`src/rtl/load_store_unit.sv`:
```
// RV32 load/store unit: request/grant/response data-memory port, byte lanes, load extension.
// Optional watchdog on stalled accesses is enabled by defining LSU_TIMEOUT_EN.
module load_store_unit #(
  parameter int WIDTH          = 32,
  parameter int TIMEOUT_CYCLES = 255
) (
  input  logic             clk,
  input  logic             rst_n,
  input  logic             req_valid,
  input  logic             req_we,
  input  logic [2:0]       req_funct3,
  input  logic [WIDTH-1:0] req_addr,
  input  logic [WIDTH-1:0] req_wdata,
  output logic             req_ready,
  output logic             stall,
  output logic             rsp_valid,
  output logic [WIDTH-1:0] rsp_rdata,
  output logic             fault,
  output logic             mem_req,
  output logic             mem_we,
  output logic [WIDTH-1:0] mem_addr,
  output logic [WIDTH-1:0] mem_wdata,
  output logic [3:0]       mem_be,
  input  logic             mem_gnt,
  input  logic             mem_rvalid,
  input  logic [WIDTH-1:0] mem_rdata
);

  typedef enum logic [1:0] {
    S_IDLE = 2'd0,
    S_REQ  = 2'd1,
    S_WAIT = 2'd2,
    S_RESP = 2'd3
  } state_t;

  state_t           r_state;
  state_t           w_next;
  logic             r_we;
  logic [2:0]       r_f3;
  logic [1:0]       r_off;
  logic             r_fault;
  logic [WIDTH-1:0] r_rsp_rdata;
  logic             r_mem_req;
  logic             r_mem_we;
  logic [WIDTH-1:0] r_mem_addr;
  logic [WIDTH-1:0] r_mem_wdata;
  logic [3:0]       r_mem_be;
  logic             w_legal;
  logic [3:0]       w_be;
  logic [WIDTH-1:0] w_wdata;
  logic [WIDTH-1:0] w_lane;
  logic [WIDTH-1:0] w_ext;
  logic             w_tmo;

`ifdef LSU_TIMEOUT_EN
  localparam int TW = (TIMEOUT_CYCLES > 255) ? $clog2(TIMEOUT_CYCLES + 1) : 8;
  logic [TW-1:0] r_tmo_cnt;
  assign w_tmo = ((r_state == S_REQ) || (r_state == S_WAIT)) &&
                 (r_tmo_cnt == TW'(TIMEOUT_CYCLES - 1));
`else
  assign w_tmo = 1'b0;
`endif

  // Legality, byte enables and lane-replicated store data for the presented request
  always_comb begin
    w_legal = 1'b0;
    w_be    = 4'b1111;
    w_wdata = {WIDTH{1'b0}};
    case (req_funct3)
      3'b000: begin
        w_legal = 1'b1;
        if (req_we) begin
          w_be    = 4'b0001 << req_addr[1:0];
          w_wdata = {4{req_wdata[7:0]}};
        end else begin
          w_be    = 4'b1111;
        end
      end
      3'b001: begin
        w_legal = ~req_addr[0];
        if (req_we) begin
          w_be    = 4'b0011 << req_addr[1:0];
          w_wdata = {2{req_wdata[15:0]}};
        end else begin
          w_be    = 4'b1111;
        end
      end
      3'b010: begin
        w_legal = (req_addr[1:0] == 2'b00);
        if (req_we) begin
          w_wdata = req_wdata;
        end else begin
          w_wdata = {WIDTH{1'b0}};
        end
      end
      3'b100:  w_legal = ~req_we;
      3'b101:  w_legal = ~req_we & ~req_addr[0];
      default: w_legal = 1'b0;
    endcase
  end

  // Load lane extraction and sign/zero extension from the latched access type
  always_comb begin
    w_lane = mem_rdata >> {r_off, 3'b000};
    case (r_f3)
      3'b000:  w_ext = {{24{w_lane[7]}}, w_lane[7:0]};
      3'b100:  w_ext = {24'h000000, w_lane[7:0]};
      3'b001:  w_ext = {{16{w_lane[15]}}, w_lane[15:0]};
      3'b101:  w_ext = {16'h0000, w_lane[15:0]};
      3'b010:  w_ext = mem_rdata;
      default: w_ext = {WIDTH{1'b0}};
    endcase
  end

  // Next-state logic
  always_comb begin
    w_next = r_state;
    case (r_state)
      S_IDLE: begin
        if (req_valid) begin
          w_next = w_legal ? S_REQ : S_RESP;
        end else begin
          w_next = S_IDLE;
        end
      end
      S_REQ: begin
        if (w_tmo)        w_next = S_RESP;
        else if (mem_gnt) w_next = S_WAIT;
        else              w_next = S_REQ;
      end
      S_WAIT: begin
        if (w_tmo || mem_rvalid) w_next = S_RESP;
        else                     w_next = S_WAIT;
      end
      S_RESP:  w_next = S_IDLE;
      default: w_next = S_IDLE;
    endcase
  end

  // State register
  always_ff @(posedge clk or negedge rst_n) begin
    if (!rst_n) r_state <= S_IDLE;
    else        r_state <= w_next;
  end

  // Access latch, memory port registers and response capture
  always_ff @(posedge clk or negedge rst_n) begin
    if (!rst_n) begin
      r_we        <= 1'b0;
      r_f3        <= 3'b000;
      r_off       <= 2'b00;
      r_fault     <= 1'b0;
      r_rsp_rdata <= {WIDTH{1'b0}};
      r_mem_req   <= 1'b0;
      r_mem_we    <= 1'b0;
      r_mem_addr  <= {WIDTH{1'b0}};
      r_mem_wdata <= {WIDTH{1'b0}};
      r_mem_be    <= 4'b0000;
`ifdef LSU_TIMEOUT_EN
      r_tmo_cnt   <= {TW{1'b0}};
`endif
    end else begin
      case (r_state)
        S_IDLE: begin
          if (req_valid) begin
            r_we    <= req_we;
            r_f3    <= req_funct3;
            r_off   <= req_addr[1:0];
            r_fault <= ~w_legal;
`ifdef LSU_TIMEOUT_EN
            r_tmo_cnt <= {TW{1'b0}};
`endif
            if (w_legal) begin
              r_mem_req   <= 1'b1;
              r_mem_we    <= req_we;
              r_mem_addr  <= {req_addr[WIDTH-1:2], 2'b00};
              r_mem_wdata <= w_wdata;
              r_mem_be    <= w_be;
            end
          end
        end
        S_REQ: begin
`ifdef LSU_TIMEOUT_EN
          r_tmo_cnt <= r_tmo_cnt + 1'b1;
`endif
          // Port registers clear once the request is taken so the idle bus is quiet
          if (mem_gnt || w_tmo) begin
            r_mem_req   <= 1'b0;
            r_mem_we    <= 1'b0;
            r_mem_addr  <= {WIDTH{1'b0}};
            r_mem_wdata <= {WIDTH{1'b0}};
            r_mem_be    <= 4'b0000;
          end
          if (w_tmo) r_fault <= 1'b1;
        end
        S_WAIT: begin
`ifdef LSU_TIMEOUT_EN
          r_tmo_cnt <= r_tmo_cnt + 1'b1;
`endif
          if (w_tmo) begin
            r_fault     <= 1'b1;
            r_rsp_rdata <= {WIDTH{1'b0}};
          end else if (mem_rvalid) begin
            r_rsp_rdata <= r_we ? {WIDTH{1'b0}} : w_ext;
          end
        end
        S_RESP: begin
          r_fault     <= 1'b0;
          r_rsp_rdata <= {WIDTH{1'b0}};
        end
        default: r_fault <= 1'b0;
      endcase
    end
  end

  assign req_ready = (r_state == S_IDLE);
  assign rsp_valid = (r_state == S_RESP);
  assign stall     = (r_state == S_REQ) || (r_state == S_WAIT) ||
                     ((r_state == S_IDLE) && req_valid);
  assign rsp_rdata = r_rsp_rdata;
  assign fault     = r_fault;
  assign mem_req   = r_mem_req;
  assign mem_we    = r_mem_we;
  assign mem_addr  = r_mem_addr;
  assign mem_wdata = r_mem_wdata;
  assign mem_be    = r_mem_be;

endmodule

```
`config.mk`:
```
export PLATFORM = ihp-sg13g2
export DESIGN_NAME = load_store_unit
export DESIGN_NICKNAME = d
export VERILOG_FILES = /design/src/rtl/load_store_unit.sv
export SDC_FILE = /design/constraint.sdc
export NUM_CORES = 1
export LEC_CHECK = 0
export BUFFER_PORTS_ARGS = -buffer_cell sg13g2_buf_2
export CAP_MARGIN = 20
export CELL_PAD_IN_SITES_DETAIL_PLACEMENT = 1
export CELL_PAD_IN_SITES_GLOBAL_PLACEMENT = 1
export CORE_ASPECT_RATIO = 1.25
export CORE_UTILIZATION = 43
export DETAILED_ROUTE_END_ITERATION = 16
export GPL_ROUTABILITY_DRIVEN = 0
export PLACE_DENSITY_LB_ADDON = 0.3
export RECOVER_POWER = 50
export SLEW_MARGIN = 20
export SYNTH_ARGS = -nofsm -noshare
export SYNTH_HDL_FRONTEND = slang
export SYNTH_SLANG_ARGS = --single-unit
```
`constraint.sdc`:
```
create_clock -name clk -period 3 [get_ports clk]
set_input_delay 0.15 -clock clk [delete_from_list [all_inputs] [get_ports clk]]
set_output_delay 0.15 -clock clk [all_outputs]
set_load 0.1 [all_outputs]
```
`ihp-sg13g2_excerpts/config.mk`:
```
# From ihp-sg13g2/config.mk (excerpt)
# The design's config.mk overrides what is set with ?=.
export DONT_USE_CELLS += \
sg13g2_lgcp_1 \
sg13g2_sighold \
sg13g2_slgcp_1 \
sg13g2_dfrbp_2
export CORE_MARGIN ?= 17.5
export PLACE_DENSITY ?= 0.65
export MIN_ROUTING_LAYER    ?= Metal2
export MAX_ROUTING_LAYER    ?= Metal5
```
`ihp-sg13g2_excerpts/tech.lef`:
```
# From ihp-sg13g2/lef/sg13g2_tech.lef (excerpt)
LAYER Metal2
  TYPE ROUTING ;
  DIRECTION VERTICAL ;
  PITCH 0.48 ;
  WIDTH 0.20 ;
END Metal2
LAYER Metal3
  TYPE ROUTING ;
  DIRECTION HORIZONTAL ;
  PITCH 0.42 ;
  WIDTH 0.20 ;
END Metal3
LAYER Metal4
  TYPE ROUTING ;
  DIRECTION VERTICAL ;
  PITCH 0.48 ;
  WIDTH 0.20 ;
END Metal4
LAYER Metal5
  TYPE ROUTING ;
  DIRECTION HORIZONTAL ;
  PITCH 0.42 ;
  WIDTH 0.20 ;
END Metal5
# From ihp-sg13g2/lef/sg13g2_stdcell.lef (excerpt)
SITE CoreSite
  CLASS CORE ;
  SIZE 0.48 BY 3.78 ;
END CoreSite
```
`ihp-sg13g2_excerpts/setRC.tcl`:
```
# From ihp-sg13g2/setRC.tcl (excerpt)
# Resistance in kohm and capacitance in pF, per um of wire. Final timing uses extracted values instead.
set_layer_rc -layer Metal2 -resistance 2.53519E-03 -capacitance 1.69121E-04
set_layer_rc -layer Metal3 -resistance 1.54329E-03 -capacitance 1.82832E-04
set_layer_rc -layer Metal4 -resistance 6.31424E-04 -capacitance 1.66454E-04
set_layer_rc -layer Metal5 -resistance 6.84051E-04 -capacitance 8.57431E-05
set_wire_rc -signal -resistance 2.07259E-03 -capacitance 1.73072E-04
set_wire_rc -clock -resistance 2.48603E-03 -capacitance 1.44812E-04
```
`ihp-sg13g2_excerpts/cells.lib`:
```
/* Excerpt of the cell library that the flow read, with its values unchanged. Cells: for some kinds
   of gate, the type with the most total area after synthesis of run 1. Some cells of the worst
   setup path after synthesis of run 1 are included. Some of that path's arcs have their delay
   table, with only the index points near the path's slews and loads. Where several tables fit an
   arc's edges, the slowest sets its delay; tables that set no delay on this path are left out.
   Everything else is left out. */
/* ihp-sg13g2/lib/sg13g2_stdcell_typ_1p20V_25C.lib */
library (sg13g2_stdcell_typ_1p20V_25C) {
  delay_model : table_lookup;
  capacitive_load_unit (1,pf);
  leakage_power_unit : "1pW";
  time_unit : "1ns";
  voltage_unit : "1V";
  input_threshold_pct_fall : 50;
  input_threshold_pct_rise : 50;
  nom_temperature : 25;
  nom_voltage : 1.2;
  output_threshold_pct_fall : 50;
  output_threshold_pct_rise : 50;
  slew_lower_threshold_pct_fall : 20;
  slew_lower_threshold_pct_rise : 20;
  slew_upper_threshold_pct_fall : 80;
  slew_upper_threshold_pct_rise : 80;
  operating_conditions (sg13g2_stdcell_typ_1p20V_25C) {
    process : 1;
    temperature : 25;
    voltage : 1.2;
  }
  lu_table_template (TIMING_DELAY_7x7ds1) {
    variable_1 : input_net_transition;
    variable_2 : total_output_net_capacitance;
  }
  cell (sg13g2_a21oi_1) {
    area : 9.072;
    pin (Y) {
      direction : "output";
      function : "!((A1*A2)+B1)";
      timing () {
        related_pin : "B1";
        timing_sense : negative_unate;
        timing_type : combinational;
        when : "(A1 * !A2)";
        cell_rise (TIMING_DELAY_7x7ds1) {
          index_1 ("0.0966, 0.174, 0.3294");
          index_2 ("0.0648, 0.108, 0.18");
          values ( \
            "0.453705, 0.703854, 1.11994", \
            "0.488213, 0.738568, 1.15557", \
            "0.56081, 0.811394, 1.22783" \
          );
        }
      }
    }
    pin (A1) {
      direction : "input";
      capacitance : 0.00301392;
    }
    pin (A2) {
      direction : "input";
      capacitance : 0.00304949;
    }
    pin (B1) {
      direction : "input";
      capacitance : 0.00287829;
    }
  }
  cell (sg13g2_a22oi_1) {
    area : 10.8486;
    cell_leakage_power : 138.865;
    pin (Y) {
      direction : "output";
      function : "!((A1*A2)+(B1*B2))";
    }
    pin (A1) {
      direction : "input";
      capacitance : 0.00310361;
    }
    pin (A2) {
      direction : "input";
      capacitance : 0.00309569;
    }
    pin (B1) {
      direction : "input";
      capacitance : 0.00303787;
    }
    pin (B2) {
      direction : "input";
      capacitance : 0.00301539;
    }
  }
  cell (sg13g2_and2_1) {
    area : 9.072;
    pin (X) {
      direction : "output";
      function : "(A*B)";
      timing () {
        related_pin : "B";
        timing_sense : positive_unate;
        timing_type : combinational;
        cell_fall (TIMING_DELAY_7x7ds1) {
          index_1 ("0.0186, 0.0966");
          index_2 ("0.0648, 0.108");
          values ( \
            "0.210706, 0.306659", \
            "0.247848, 0.344" \
          );
        }
      }
    }
    pin (A) {
      direction : "input";
      capacitance : 0.00254256;
    }
    pin (B) {
      direction : "input";
      capacitance : 0.00253612;
    }
  }
  cell (sg13g2_buf_8) {
    area : 23.5872;
    pin (X) {
      direction : "output";
      function : "A";
      timing () {
        related_pin : "A";
        timing_sense : positive_unate;
        timing_type : combinational;
        cell_fall (TIMING_DELAY_7x7ds1) {
          index_1 ("0.0186, 0.0966, 0.174");
          index_2 ("0.001, 0.1872");
          values ( \
            "0.0630408, 0.128584", \
            "0.100198, 0.166951", \
            "0.124937, 0.193854" \
          );
        }
      }
    }
    pin (A) {
      direction : "input";
      capacitance : 0.00856578;
    }
  }
  cell (sg13g2_dfrbpq_1) {
    area : 48.9888;
    cell_leakage_power : 510.516;
    pin (Q) {
      direction : "output";
      function : "IQ";
      timing () {
        related_pin : "CLK";
        timing_sense : non_unate;
        timing_type : rising_edge;
        cell_fall (TIMING_DELAY_7x7ds1) {
          index_1 ("0.0186, 0.0966");
          index_2 ("0.001, 0.0234, 0.039");
          values ( \
            "0.154285, 0.209118, 0.243731", \
            "0.191894, 0.246853, 0.281603" \
          );
        }
      }
    }
    pin (CLK) {
      direction : "input";
      capacitance : 0.00276968;
    }
    pin (D) {
      direction : "input";
      capacitance : 0.00141962;
    }
    pin (RESET_B) {
      direction : "input";
      capacitance : 0.00508666;
    }
    ff (IQ,IQN) {
      clear : "RESET_B'";
      clocked_on : "CLK";
      next_state : "D";
    }
  }
  cell (sg13g2_mux2_1) {
    area : 18.144;
    cell_leakage_power : 246.339;
    pin (X) {
      direction : "output";
      function : "(!S*A0)+(S*A1)";
    }
    pin (A0) {
      direction : "input";
      capacitance : 0.00278055;
    }
    pin (A1) {
      direction : "input";
      capacitance : 0.00288461;
    }
    pin (S) {
      direction : "input";
      capacitance : 0.00505031;
    }
  }
  cell (sg13g2_nand2_1) {
    area : 7.2576;
    cell_leakage_power : 81.2456;
    pin (Y) {
      direction : "output";
      function : "!(A*B)";
    }
    pin (A) {
      direction : "input";
      capacitance : 0.00288593;
    }
    pin (B) {
      direction : "input";
      capacitance : 0.00297812;
    }
  }
  cell (sg13g2_o21ai_1) {
    area : 9.072;
    cell_leakage_power : 126.64;
    pin (Y) {
      direction : "output";
      function : "!((A1+A2)*B1)";
    }
    pin (A1) {
      direction : "input";
      capacitance : 0.00337155;
    }
    pin (A2) {
      direction : "input";
      capacitance : 0.0033406;
    }
    pin (B1) {
      direction : "input";
      capacitance : 0.00320963;
    }
  }
}
```
* Word-level counts from Yosys, hierarchy flattened
Cells that the tools add are included.
** Word-level totals
- Register bits after elaboration :: 111
- Input bits :: 105
- Output and inout port bits :: 106
- Word-level logic and storage cells :: 85
** Operators by class
- Eq/ne operators :: 15
- Shift-type cells :: 3
- Mux-type cells :: 37
- Bitwise operators :: 5
- Reductions and logical operators :: 14
** Operators with widths (count)
- 32-bit two-way mux :: 10
- 32-bit case mux with 2 select lines :: 3
- 32-bit case mux with 5 select lines :: 1
- 32-bit case mux with 3 select lines :: 1
- 32-bit by 5-bit >> shifter with 16-bit output :: 1
- 4-bit two-way mux :: 5
- 4-bit case mux with 2 select lines :: 2
- 3-bit equality test, second input constant :: 4
- 2-bit case mux with 4 select lines :: 1
- 1-bit two-way mux :: 7
- 3-bit by 1-bit equality test with 1-bit output, second input constant :: 2
- 3-bit by 2-bit equality test with 1-bit output, second input constant :: 2
- 3-bit logical NOT :: 2
- 2-bit two-way mux :: 3
- 2-bit inequality test, second input constant :: 3
- 1-bit case mux with 2 select lines :: 3
- 2-bit AND reduction :: 3
- 1-bit case mux with 5 select lines :: 1
- 2-bit equality test, second input constant :: 2
- 2-bit logical NOT :: 2
- 1-bit NOT :: 4
- 4-bit AND reduction :: 1
- 2-bit nonzero test :: 2
- 1-bit by 2-bit << shifter with 4-bit output, first input constant :: 1
- 7 further kinds :: 8

* Depth between registers and ports, before layout
Gate-level depths: netlist of run 1.
- Depth in word-level cells :: 6
- Depth in mapped cells :: 9

* Least setup slack after synthesis of run 1
Ideal clock, no wire load.
- Kind :: flip-flop to output port
- From :: reg r_state[0]
- To :: out stall
- Data arrival time :: 1.310 ns
- Slack :: 1.540 ns
- Stages on the path, launching flop included :: 4
- Buffers on the path :: 1
- Path through :: dfrbpq_1 -> buf_8 -> and2_1 -> a21oi_1
** On the way
- Cells in the longest elaborated chain, start to end :: 3
- Elaborated cells on any way between the ends :: 6
- Those cells by class :: eq/ne: 2; reduce/logical: 4
** Ends and longest elaborated chain
- from (decl) :: RTL line 36 : state_t r_state;
- from (signal assigned) :: RTL line 143 : else r_state <= w_next;
- 2-bit by 1-bit equality test with 1-bit output, or another cell as far along :: RTL line 218 : assign stall = (r_state == S_REQ) || (r_state == S_WAIT) ||
- 1-bit logical OR / 1-bit logical AND (equally long branches) :: RTL line 218, 219
- 1-bit logical OR * :: RTL line 218
- to (decl) :: RTL line 15 : output logic stall,
Mark *: on every way between the ends. The rest lies on a longest branch, timed or not.

* Worst setup path after layout of run 1
- From :: reg r_state[0]
- To :: reg r_mem_addr[14] (netlist: mem_addr[14])
** On the way
- Cells in the longest elaborated chain, start to end :: 3
- Elaborated cells on any way between the ends :: 8
- Those cells by class :: eq/ne: 4; mux: 1; reduce/logical: 3
** Ends and longest elaborated chain
- 2-bit by 1-bit equality test with 1-bit output / 2-bit logical NOT (equally long branches) :: RTL line 163 : case (r_state)
- 2-bit inequality test (no source line), or another cell as far along
- 4-bit AND reduction (no source line)
- to (signal assigned) :: RTL line 156 : r_mem_addr <= {WIDTH{1'b0}};
- to (signal assigned) :: RTL line 176 : r_mem_addr <= {req_addr[WIDTH-1:2], 2'b00};
- to (signal assigned) :: RTL line 190 : r_mem_addr <= {WIDTH{1'b0}};
- to (decl) :: RTL line 45 : logic [WIDTH-1:0] r_mem_addr;
Several ways; a longest one is shown, not always the timed one.
A chain may end at the register's enable or synchronous reset.

* Use of the excerpt's cells after synthesis of run 1
** Instances and area
- dfrbpq_1 :: count 109, area 5339.8 um^2
- o21ai_1 :: count 77, area 698.5 um^2
- mux2_1 :: count 30, area 544.3 um^2
- nand2_1 :: count 63, area 457.2 um^2
- a22oi_1 :: count 42, area 455.6 um^2
- buf_8 :: count 16, area 377.4 um^2
- a21oi_1 :: count 15, area 136.1 um^2
- and2_1 :: count 4, area 36.3 um^2
- other types (25) :: count 194, area 1950.5 um^2
- total :: count 550, area 9995.8 um^2

* Worst setup path after synthesis of run 1, arc by arc
Ideal clock, no wire load.
** Start of the path
- Kind :: flip-flop to output port
- Launch clock arrival :: 0.0000 ns
** Arcs
- dfrbpq_1 :: pins CLK to Q, edge in and out rise to fall, slew at the input 0.0000 ns, fanout 1, output load 0.0084 pF, cell delay 0.1635 ns
- buf_8 :: pins A to X, edge in and out fall to fall, slew at the input 0.0358 ns, fanout 7, output load 0.0255 pF, cell delay 0.0799 ns
- and2_1 :: pins B to X, edge in and out fall to fall, slew at the input 0.0257 ns, fanout 3, output load 0.1050 pF, cell delay 0.3034 ns
- a21oi_1 :: pins B1 to Y, edge in and out fall to rise, slew at the input 0.3252 ns, fanout 1, output load 0.1000 pF, cell delay 0.7630 ns
** At the end point
- Data arrival time :: 1.3098 ns
- Required time :: 2.8500 ns
- Slack :: 1.5402 ns

==> results of run 1 <==
cells by family (layout without fill, tap and decap cells):
group	count (synthesis)	in the layout	share of synthesized area (%)
AND/OR/NAND/NOR	145	145	12.65
buffers and inverters	114	360	11.53
multiplexers	37	37	8.114
flip-flops	109	109	53.42
other	1	2	0.07261
AO/OA/AOI/OAI	144	144	14.22
worst max-delay path, cell delays in order, from the launching register on:
cell and delay [ns]:
dfrbpq_1 0.23, nor2_1 0.13, nand2_1 0.17, buf_1 0.19, o21ai_1 0.31, buf_1 0.24, buf_1 0.23, buf_1 0.23
o21ai_1 0.11
flip-flops by register name, indices dropped and copies added, names as in the netlist:
register	count
r_we	1
mem_we	1
r_off	2
mem_be	4
mem_req	1
fault	1
r_f3	3
mem_addr	30
mem_wdata	32
r_state	2
rsp_rdata	32
per-layer routing:
metal / GRT usage [%] / vias up / part of all wire [%]
Metal1: - / 2421 / -
Metal2: 25.56 / 2289 / 58
Metal3: 13.94 / 64 / 41
Metal4: 0.1777 / 3 / 1.2
Metal5: 0 / - / 0.035
power by group through the flow:
stage	Sequential, mW	Clock (mW)	Combinational (mW)
5_1_grt	3.19	1.29	3.79
6_report	3.14	1.22	3.63
3_5_place_dp	3.17	0	3.72
3_3_place_gp	3.15	0	3.67
2_1_floorplan	5.11	0	1.07
4_1_cts	3.15	1.24	3.73
cells in the mapped netlist:
| master | n | area share [%] |
|---|---|---|
| nand2_2 | 10 | 1.1 |
| nor2b_2 | 3 | 0.38 |
| or2_2 | 1 | 0.11 |
| nor2_1 | 15 | 1.1 |
| buf_1 | 10 | 0.73 |
| and3_1 | 1 | 0.13 |
| nand2_1 | 63 | 4.6 |
| nor2b_1 | 5 | 0.45 |
| nand3_1 | 16 | 1.5 |
| or3_1 | 1 | 0.13 |
| buf_8 | 16 | 3.8 |
| tielo | 1 | 0.073 |
| nand2b_1 | 12 | 1.1 |
| mux4_1 | 7 | 2.7 |
| buf_2 | 6 | 0.54 |
| a21oi_2 | 1 | 0.15 |
| and2_1 | 4 | 0.36 |
| a21oi_1 | 15 | 1.4 |
| a21o_1 | 8 | 1.0 |
| nor4_2 | 1 | 0.22 |
| nand3b_1 | 6 | 0.76 |
| nor3_1 | 1 | 0.091 |
| buf_4 | 9 | 1.3 |
| buf_16 | 3 | 1.4 |
| nor2_2 | 2 | 0.22 |
| nor3_2 | 2 | 0.33 |
| a22oi_1 | 42 | 4.6 |
| o21ai_1 | 77 | 7.0 |
| mux2_1 | 30 | 5.4 |
| dfrbpq_1 | 109 | 53 |
| or2_1 | 2 | 0.18 |
| inv_1 | 70 | 3.8 |
| a221oi_1 | 1 | 0.15 |
final cells by class:
type                    count  area [µm²]
clock buffers              17       749.3
clock inverters             3       16.33
fillers                  1543       10320
inverters                  70       381.0
multi-input cells         326        3491
flip-flops and latches    109        5340
tie cells                   2       14.52
repair buffers            270        2279
worst paths after layout:
| path | startpoint | end | cells past startpoint |
|---|---|---|---|
| worst max-delay path | r_state[0] | mem_addr[14] | 8 |
| worst min-delay path | req_addr[18] | mem_addr[18] | 3 |
| worst max register to register | r_state[0] | mem_addr[14] | 8 |
| worst min register to register | mem_be[1] | mem_be[1] | 2 |
| max in group asynchronous | rst_n | rsp_rdata[28] | 4 |
| min in group asynchronous | rst_n | mem_addr[24] | 1 |
==> impl_results.md, run 1 <==
* CTS tree: done
* Clock transition at path regs at 0.03 ns
* Layout net count at 901
* Warnings, synthesis at 1
* Post-route cell area at 0.01227 mm²
* Commonest non-fill, non-tap cell in the layout: buf_2
* Average cell area after synthesis at 18.18 µm²
* Wl on Metal2 at 14,900 µm
* Die ar. at 0.03521 mm²
* Yosys reg bits at 109
* Reg-to-reg slack, setup at 1.04 ns
* Internal power at 4.452 mW
* Inst Count DP at 770
* Clock tree buffer depth at 2
* Post-synthesis sequential area ratio at 53.42%
* Hold Path Class: in -> reg
* Row Count at 44
* Switching pwr at 3.533 mW
* Pins over their fanout limit at 1
* Chip width at 171.4 µm
* Max Slew Vio Count at 0
* Placement-stage cell area at 0.01152 mm²
* Fmax at 0.5097 GHz
* Leak at 644.0 nW
* Routed WL at 25,730 µm
* Final hold slack at 0.01911 ns
* Critical path launch point type: register
* Post-cts gate resize count at 0
* Sequential Power Share at 39.3%
* Final WS setup at 1.038 ns
* Setup WS pre-CTS at 1.099 ns
* HPWL after detailed placement at 21,170 µm
* Diodes inserted at 0
* Setup Buffers After CTS at 0
* Final Non-Filler Cells at 797
* CTS root buf: buf_8
* Synth cell types at 33
* Vias in the first global route at 5,187
* Clock latency on the worst-skew pair at 0.30 ns
* Final ANT Viol Nets at 0
* Fraction of layout cells with a size suffix above 1 at 22.08%
* Slew margin rel. at 81.34%
* # hold bufs at CTS at 1
* Synthesized area at 0.009997 mm²
* Core ar. at 0.02259 mm²
* Critical Path End Type: register
* Iteration-0 DRC count of the detailed router at 260
* Max-cap violations at 0
* # DRC at 0
* Setup tns final at 0 ns
* Setup-failing EPs final at 0
* Pwr Total at 7.986 mW
* Via-to-Cell Ratio at 5.994
* Final period utilization at 65.40%
* Number of top-level pins at 211
* Critical path arrival at 2.13 ns
* Port buffer count at 208
* Setup repair after global routing missed its margin: no
* Clock skew at 0.006882 ns
* DIE HEIGHT at 205.5 µm
* Overflow after GRT at 0
* Initial antenna violation count at 0
* Initial Util at 44.25%
* # Taps at 0
* Critical Path RT at 3.17 ns
* First-pass GRT wire length at 38,170 µm
* Commonest non-fill, non-tap cells in the layout: buf_2, buf_1, dfrbpq_1
* Power per cell area at 650.8 mW/mm²
* DR WL Metal3 at 10,520 µm
* H-tree depth at 4
* Failing checks: fanout limit
* Combinational power share at 45.4%
* Clock sinks at 109
* CTS Buf Count at 17
* Worst Setup Path Type: reg -> reg
* Area Overhead vs Synth at 22.74%
* Via count at 4,777
* Clock Power Share at 15.3%
* Drt first pass iters at 4
* Worst Tran Pin Value at 0.4680 ns
* Fin. Hold Viols at 0
* Tot GR Track Use at 9.633%
* DR WL/cell at 32.28 µm
* Sw frac at 44.25%
* Fin util at 54.31%
* Synthesized instance count at 550
* CP max FO at 8
* Maximum number of pins on one net before global-route repair at 17
* Detail Route Metal4 WL at 301 µm
* Outcome: complete, but fails checks
* Final min period at 1.962 ns
* Peak VDD IR at 12.92 mV
Note: power is estimated with default switching activity, not from simulation.
==> run 2: changes to the inputs <==
--- a/config.mk
+++ b/config.mk
@@ -10,7 +10,7 @@
 export CELL_PAD_IN_SITES_DETAIL_PLACEMENT = 1
 export CELL_PAD_IN_SITES_GLOBAL_PLACEMENT = 1
 export CORE_ASPECT_RATIO = 1.25
-export CORE_UTILIZATION = 43
+export CORE_UTILIZATION = 36
 export DETAILED_ROUTE_END_ITERATION = 16
 export GPL_ROUTABILITY_DRIVEN = 0
 export PLACE_DENSITY_LB_ADDON = 0.3
==> constraint.sdc (replaced) <==
create_clock -name clk -period 1.69 [get_ports clk]
set_input_delay 0.0845 -clock clk [delete_from_list [all_inputs] [get_ports clk]]
set_output_delay 0.0845 -clock clk [all_outputs]
set_load 0.1 [all_outputs]
==> run 2 against run 1 <==
- clock skew shrank 0.0028 ns
- critical path depth grew 1
- critical path type unchanged
- largest cell class unchanged
- combinational power increased by 82%
- clock-buffer cell count is the same
- the flow still finishes with violations (fanout limit)
- hold slack got worse by 0.0025 ns
- final cell count grew 6.5%
- sequential power grew 78%
- critical endpoint is now mem_wdata[20]
- first-iteration DRC count is 7.3% lower
- largest power group unchanged
- die area up 16%
- cell area grew 6.9%
- fmax up 27%
==> impl_results.md, run 2 (synthesis gave the netlist of run 1 again) <==
* Power per cell area at 1094 mW/mm² (+68%)
* Drt first pass iters at 4 (unchanged)
* Critical path arrival at 1.71 ns (-0.42 ns)
* Vias in the first global route at 5,432 (+4.7%)
* Clock transition at path regs at 0.03 ns (about the same)
* Clock sinks at 109 (unchanged)
* Core ar. at 0.02691 mm² (+19%)
* # DRC at 0 (unchanged)
* Clock tree buffer depth at 2 (unchanged)
* Commonest non-fill, non-tap cells in the layout: buf_2, dfrbpq_1, buf_1
* HPWL after detailed placement at 21,760 µm (+2.8%)
* Fraction of layout cells with a size suffix above 1 at 23.91% (+1.8 points)
* Final Non-Filler Cells at 849 (+6.5%)
* Max Slew Vio Count at 0 (unchanged)
* Critical Path End Type: register
* CTS tree: done
* Worst Tran Pin Value at 0.5049 ns (+0.03688 ns)
* Slowest cell on the critical path: dfrbpq_1
* Clock skew at 0.004054 ns (-0.002827 ns)
* Row Count at 48 (+9.1%)
* Area Overhead vs Synth at 31.25%
* DIE HEIGHT at 221.3 µm (+7.7%)
* Via count at 4,958 (+3.8%)
* Setup tns final at 0 ns (unchanged)
* Diodes inserted at 0 (unchanged)
* Final min period at 1.549 ns (-0.4131 ns)
* Commonest non-fill, non-tap cell in the layout: buf_2
* Post-route cell area at 0.01312 mm² (+6.9%)
* Placement-stage cell area at 0.01165 mm² (+1.2%)
* Port buffer count at 208 (unchanged)
* Leak at 881.6 nW (+37%)
* Die ar. at 0.04073 mm² (+16%)
* Fin util at 48.76% (-5.6 points)
* Fin. Hold Viols at 0 (unchanged)
* CTS root buf: buf_8
* Setup Buffers After CTS at 0 (unchanged)
* Pwr Total at 14.36 mW (+80%)
* First-pass GRT wire length at 40,180 µm (+5.3%)
* Fmax at 0.6456 GHz (+27%)
* Slowest stage delay, CP at 0.25 ns (-0.06 ns)
* Number of top-level pins at 211 (unchanged)
* H-tree depth at 4 (unchanged)
* Setup-failing EPs final at 0 (unchanged)
* Pins over their fanout limit at 1 (unchanged)
* Via-to-Cell Ratio at 5.840 (-2.6%)
* Critical path launch point type: register
* Maximum number of pins on one net before global-route repair at 17 (unchanged)
* Layout net count at 953 (+5.8%)
* CTS Buf Count at 17 (unchanged)
* Setup WS pre-CTS at 0.1094 ns (-0.9891 ns)
* Final WS setup at 0.1410 ns (-0.8969 ns)
* Routed WL at 26,910 µm (+4.6%)
* Clock latency on the worst-skew pair at 0.30 ns (about the same)
* CP max FO at 8 (unchanged)
* Peak VDD IR at 13.98 mV (+8.2%)
* Iteration-0 DRC count of the detailed router at 241 (-7.3%)
* Final hold slack at 0.01659 ns (-0.002522 ns)
* Initial antenna violation count at 0 (unchanged)
* Hold Path Class: in -> reg
* Overflow after GRT at 0 (unchanged)
* Initial Util at 37.15% (-7.1 points)
* Critical Path RT at 1.85 ns (-1.32 ns)
* Worst Setup Path Type: reg -> reg
* Final period utilization at 91.66% (+26 points)
* DR WL/cell at 31.70 µm (-1.8%)
* CP Cell Sequence: nor2b_2 > nand2_1 > o21ai_1 > buf_8 > buf_2 > buf_1 > buf_1 > nor2_1 > a21oi_1
* Outcome: complete, but fails checks
* Slew margin rel. at 79.86% (-1.5 points)
* Max-cap violations at 0 (unchanged)
* # Taps at 0 (unchanged)
* Worst path most repeated cell: buf_1
* Setup repair after global routing missed its margin: no
* Tot GR Track Use at 8.823% (-0.81 points)
* Failing checks: fanout limit
* Final ANT Viol Nets at 0 (unchanged)
* Chip width at 184.1 µm (+7.4%)
* Inst Count DP at 780 (+1.3%)
## run 2: where the power goes
group	internal (mW)	switching (mW)
sequential	5.13	0.470
combinational	1.50	5.09
clock	1.42	0.747
total	8.05	6.31
## run 2: worst paths after layout
path                            endpoint  cells after the start  slack [ns]           from
min in group asynchronous   mem_wdata[3]                      1        0.10          rst_n
max in group asynchronous    mem_addr[8]                      4        0.84          rst_n
setup / recovery           mem_wdata[20]                      9        0.14     r_state[0]
setup reg to reg           mem_wdata[20]                      9        0.14     r_state[0]
hold reg to reg              mem_addr[2]                      2        0.30    mem_addr[2]
hold / removal                   r_f3[2]                      2        0.02  req_funct3[2]
## run 2: final cells by class
cell class / instances / area, µm²
repair buffers: 322 / 3123
tie cells: 2 / 14.52
clock buffers: 17 / 749.3
multi-input cells: 326 / 3498
inverters: 70 / 381.0
clock inverters: 3 / 16.33
fillers: 1808 / 13790
flip-flops and latches: 109 / 5340
## run 2: worst max-delay path: cells and delay by family (launching register included)
| kind | cells | cell delay (ns) |
|---|---|---|
| flops | 1 | 0.25 |
| simple gates | 3 | 0.42 |
| compound gates | 2 | 0.20 |
| buf+inv | 4 | 0.54 |
## run 2: timing repair
item                                   CTS  global route
endpoints found under the hold margin   49             0
setup endpoints to repair                0             2
hold buffers                            49             0
resized for setup                        0             1
## run 2: per-layer routing
| layer | vias up | track usage, % | wire length, µm |
|---|---|---|---|
| Metal1 | 2535 | - | - |
| Metal5 | - | 0 | 0 |
| Metal4 | 0 | 0.1763 | 792 |
| Metal3 | 89 | 12.88 | 11190 |
| Metal2 | 2334 | 23.40 | 14930 |
==> run 3: changes to the inputs <==
--- a/config.mk
+++ b/config.mk
@@ -13,7 +13,7 @@
 export CORE_UTILIZATION = 36
 export DETAILED_ROUTE_END_ITERATION = 16
 export GPL_ROUTABILITY_DRIVEN = 0
-export PLACE_DENSITY_LB_ADDON = 0.3
+export PLACE_DENSITY_LB_ADDON = 0.1
 export RECOVER_POWER = 50
 export SLEW_MARGIN = 20
 export SYNTH_ARGS = -nofsm -noshare
==> run 3 against run 2 <==
- the run still ends with fanout limit unresolved
- via count decreased by 4.3%
- largest cell class unchanged
- worst setup slack better by 0.17 ns
- critical path depth fell by 3
- largest power group unchanged
- combinational power fell by 1%
- clock-buffer cell count unchanged
- routed wire length decreased by 1.6%
- register-to-register slack improved by 0.17 ns
- flip-flop and latch count unchanged
- clock power is essentially flat
==> impl_results.md, run 3 (synthesis gave the netlist of run 1 again) <==
* Outcome: complete, but fails checks
* Failing checks: fanout limit
* Fin util at 48.47% (-0.29 points)
* Clock sinks at 109 (unchanged)
* Final Non-Filler Cells at 846 (-0.35%)
* Final hold slack at 0.01075 ns (-0.005841 ns)
* Max-cap violations at 0 (unchanged)
* Port buffer count at 208 (unchanged)
* Peak VDD IR at 18.37 mV (+31%)
* Critical Path End Type: register
* R2R depth at 6 (-3)
* Clock latency on the worst-skew pair at 0.29 ns (about the same)
* Inst Count DP at 777 (-0.38%)
* HPWL after detailed placement at 21,560 µm (-0.94%)
* Chip width at 184.1 µm (unchanged)
* Pins over their fanout limit at 1 (unchanged)
* Initial Util at 37.15% (unchanged)
* Fin. Hold Viols at 0 (unchanged)
* Critical Path RT at 1.85 ns (about the same)
* Reg-to-reg slack, setup at 0.31 ns (+0.17 ns)
* Tot GR Track Use at 8.702% (-0.12 points)
* Critical path launch point type: register
* Via-to-Cell Ratio at 5.609 (-4.0%)
* Maximum number of pins on one net before global-route repair at 17 (unchanged)
* Setup WS pre-CTS at 0.3022 ns (+0.1928 ns)
* Leak at 879.2 nW (-0.28%)
* CP max FO at 8 (unchanged)
* Final period utilization at 81.64% (-10 points)
* Setup tns final at 0 ns (unchanged)
* Clock transition at path regs at 0.03 ns (about the same)
* Placement-stage cell area at 0.01158 mm² (-0.64%)
* Max Slew Vio Count at 0 (unchanged)
* Core ar. at 0.02691 mm² (unchanged)
* # DRC at 0 (unchanged)
* DIE HEIGHT at 221.3 µm (unchanged)
* DR WL/cell at 31.30 µm (-1.2%)
* Initial antenna violation count at 0 (unchanged)
* Fraction of layout cells with a size suffix above 1 at 23.05% (-0.86 points)
* Final ANT Viol Nets at 0 (unchanged)
* Routed WL at 26,480 µm (-1.6%)
* Fmax at 0.7248 GHz (+12%)
* Final min period at 1.380 ns (-0.1692 ns)
* Commonest non-fill, non-tap cell in the layout: buf_2
* Post-route cell area at 0.01304 mm² (-0.59%)
* Via count at 4,745 (-4.3%)
* Overflow after GRT at 0 (unchanged)
* Clock skew at 0.002318 ns (-0.001736 ns)
* Worst Setup Path Type: reg -> reg
* CTS Buf Count at 17 (unchanged)
* Diodes inserted at 0 (unchanged)
* Number of top-level pins at 211 (unchanged)
* Vias in the first global route at 5,322 (-2.0%)
* Area of the multi-input gates at 0.003495 mm² (-0.10%)
* Layout net count at 950 (-0.31%)
* Fillcell total at 1,858 (+2.8%)
* Commonest non-fill, non-tap cells in the layout: buf_2, buf_1, dfrbpq_1
* CTS tree: done
* Setup-failing EPs final at 0 (unchanged)
* H-tree depth at 4 (unchanged)
* Hold Path Class: in -> reg
* Pwr Total at 14.25 mW (-0.74%)
* # Taps at 0 (unchanged)
* Area Overhead vs Synth at 30.47%
* Critical path arrival at 1.54 ns (-0.17 ns)
* WHS Endpoint: mem_we
* Hold path cells at 3 (+1)
* Final WS setup at 0.3102 ns (+0.1692 ns)
* Die ar. at 0.04073 mm² (unchanged)
* Drt first pass iters at 4 (unchanged)
* Worst r2r src: r_state[1]
* Power per cell area at 1093 mW/mm² (-0.14%)
* FF/Latch Area at 0.005340 mm² (unchanged)
* Iteration-0 DRC count of the detailed router at 186 (-23%)
* Reg2reg end: rsp_rdata[3]
* Slew margin rel. at 81.48% (+1.6 points)
* Row Count at 48 (unchanged)
* Worst Tran Pin Value at 0.4644 ns (-0.04047 ns)
* Setup repair after global routing missed its margin: no
* HP Start: req_we
* First-pass GRT wire length at 39,420 µm (-1.9%)
* Clock tree buffer depth at 2 (unchanged)
* CTS root buf: buf_8
[run 3: changes by cell type in the layout (fill, tap and decap cells not counted), sizes merged]
cell  change
buf       -3
[run 3: critical path, cell delays in order, from the launching register on]
cell	delay [ns]
dfrbpq_1	0.26
nor2b_1	0.20
nand3b_1	0.21
nor2b_1	0.19
buf_1	0.23
a22oi_1	0.10
o21ai_1	0.05
[run 3: worst max path at each step]
stage | to | startpoint | slack, ns | cells past startpoint
6_report | rsp_rdata[3] | r_state[1] | 0.31 | 6
5_1_grt | rsp_rdata[4] | r_state[1] | 0.12 | 6
4_1_cts | mem_addr[8] | r_state[0] | 0.30 | 7
3_5_place_dp | mem_wdata[19] | r_state[0] | 0.30 | 8
3_3_place_gp | mem_addr[14] | r_state[0] | 0.39 | 7
2_1_floorplan | mem_wdata[31] | r_state[0] | 0.28 | 8
[run 3: what timing repair did]
item / in CTS / in global routing
hold endpoints to repair: 49 / 0
setup buffers: 0 / 0
hold buffers: 49 / 0
gates resized for setup: 0 / 0
[run 3: cell type report]
cell class              instances  share of cell area, %
clock inverters                 3                 0.1252
repair buffers                319                  23.37
clock buffers                  17                  5.745
multi-input cells             326                  26.79
inverters                      70                  2.921
flip-flops and latches        109                  40.94
tie cells                       2                 0.1113
[run 3: power breakdown]
part	total (mW)	switching, mW	internal (mW)
registers	5.58	0.460	5.13
clock network	2.17	0.748	1.42
logic	6.50	5.05	1.45
[run 3: per-layer routing]
metal | vias to the layer above | routed length (µm) | global-route usage, %
Metal2 | 2151 | 14270 | 22.15
Metal1 | 2528 | - | -
Metal5 | - | 10 | 0
Metal3 | 64 | 11460 | 13.24
Metal4 | 2 | 744 | 0.4076
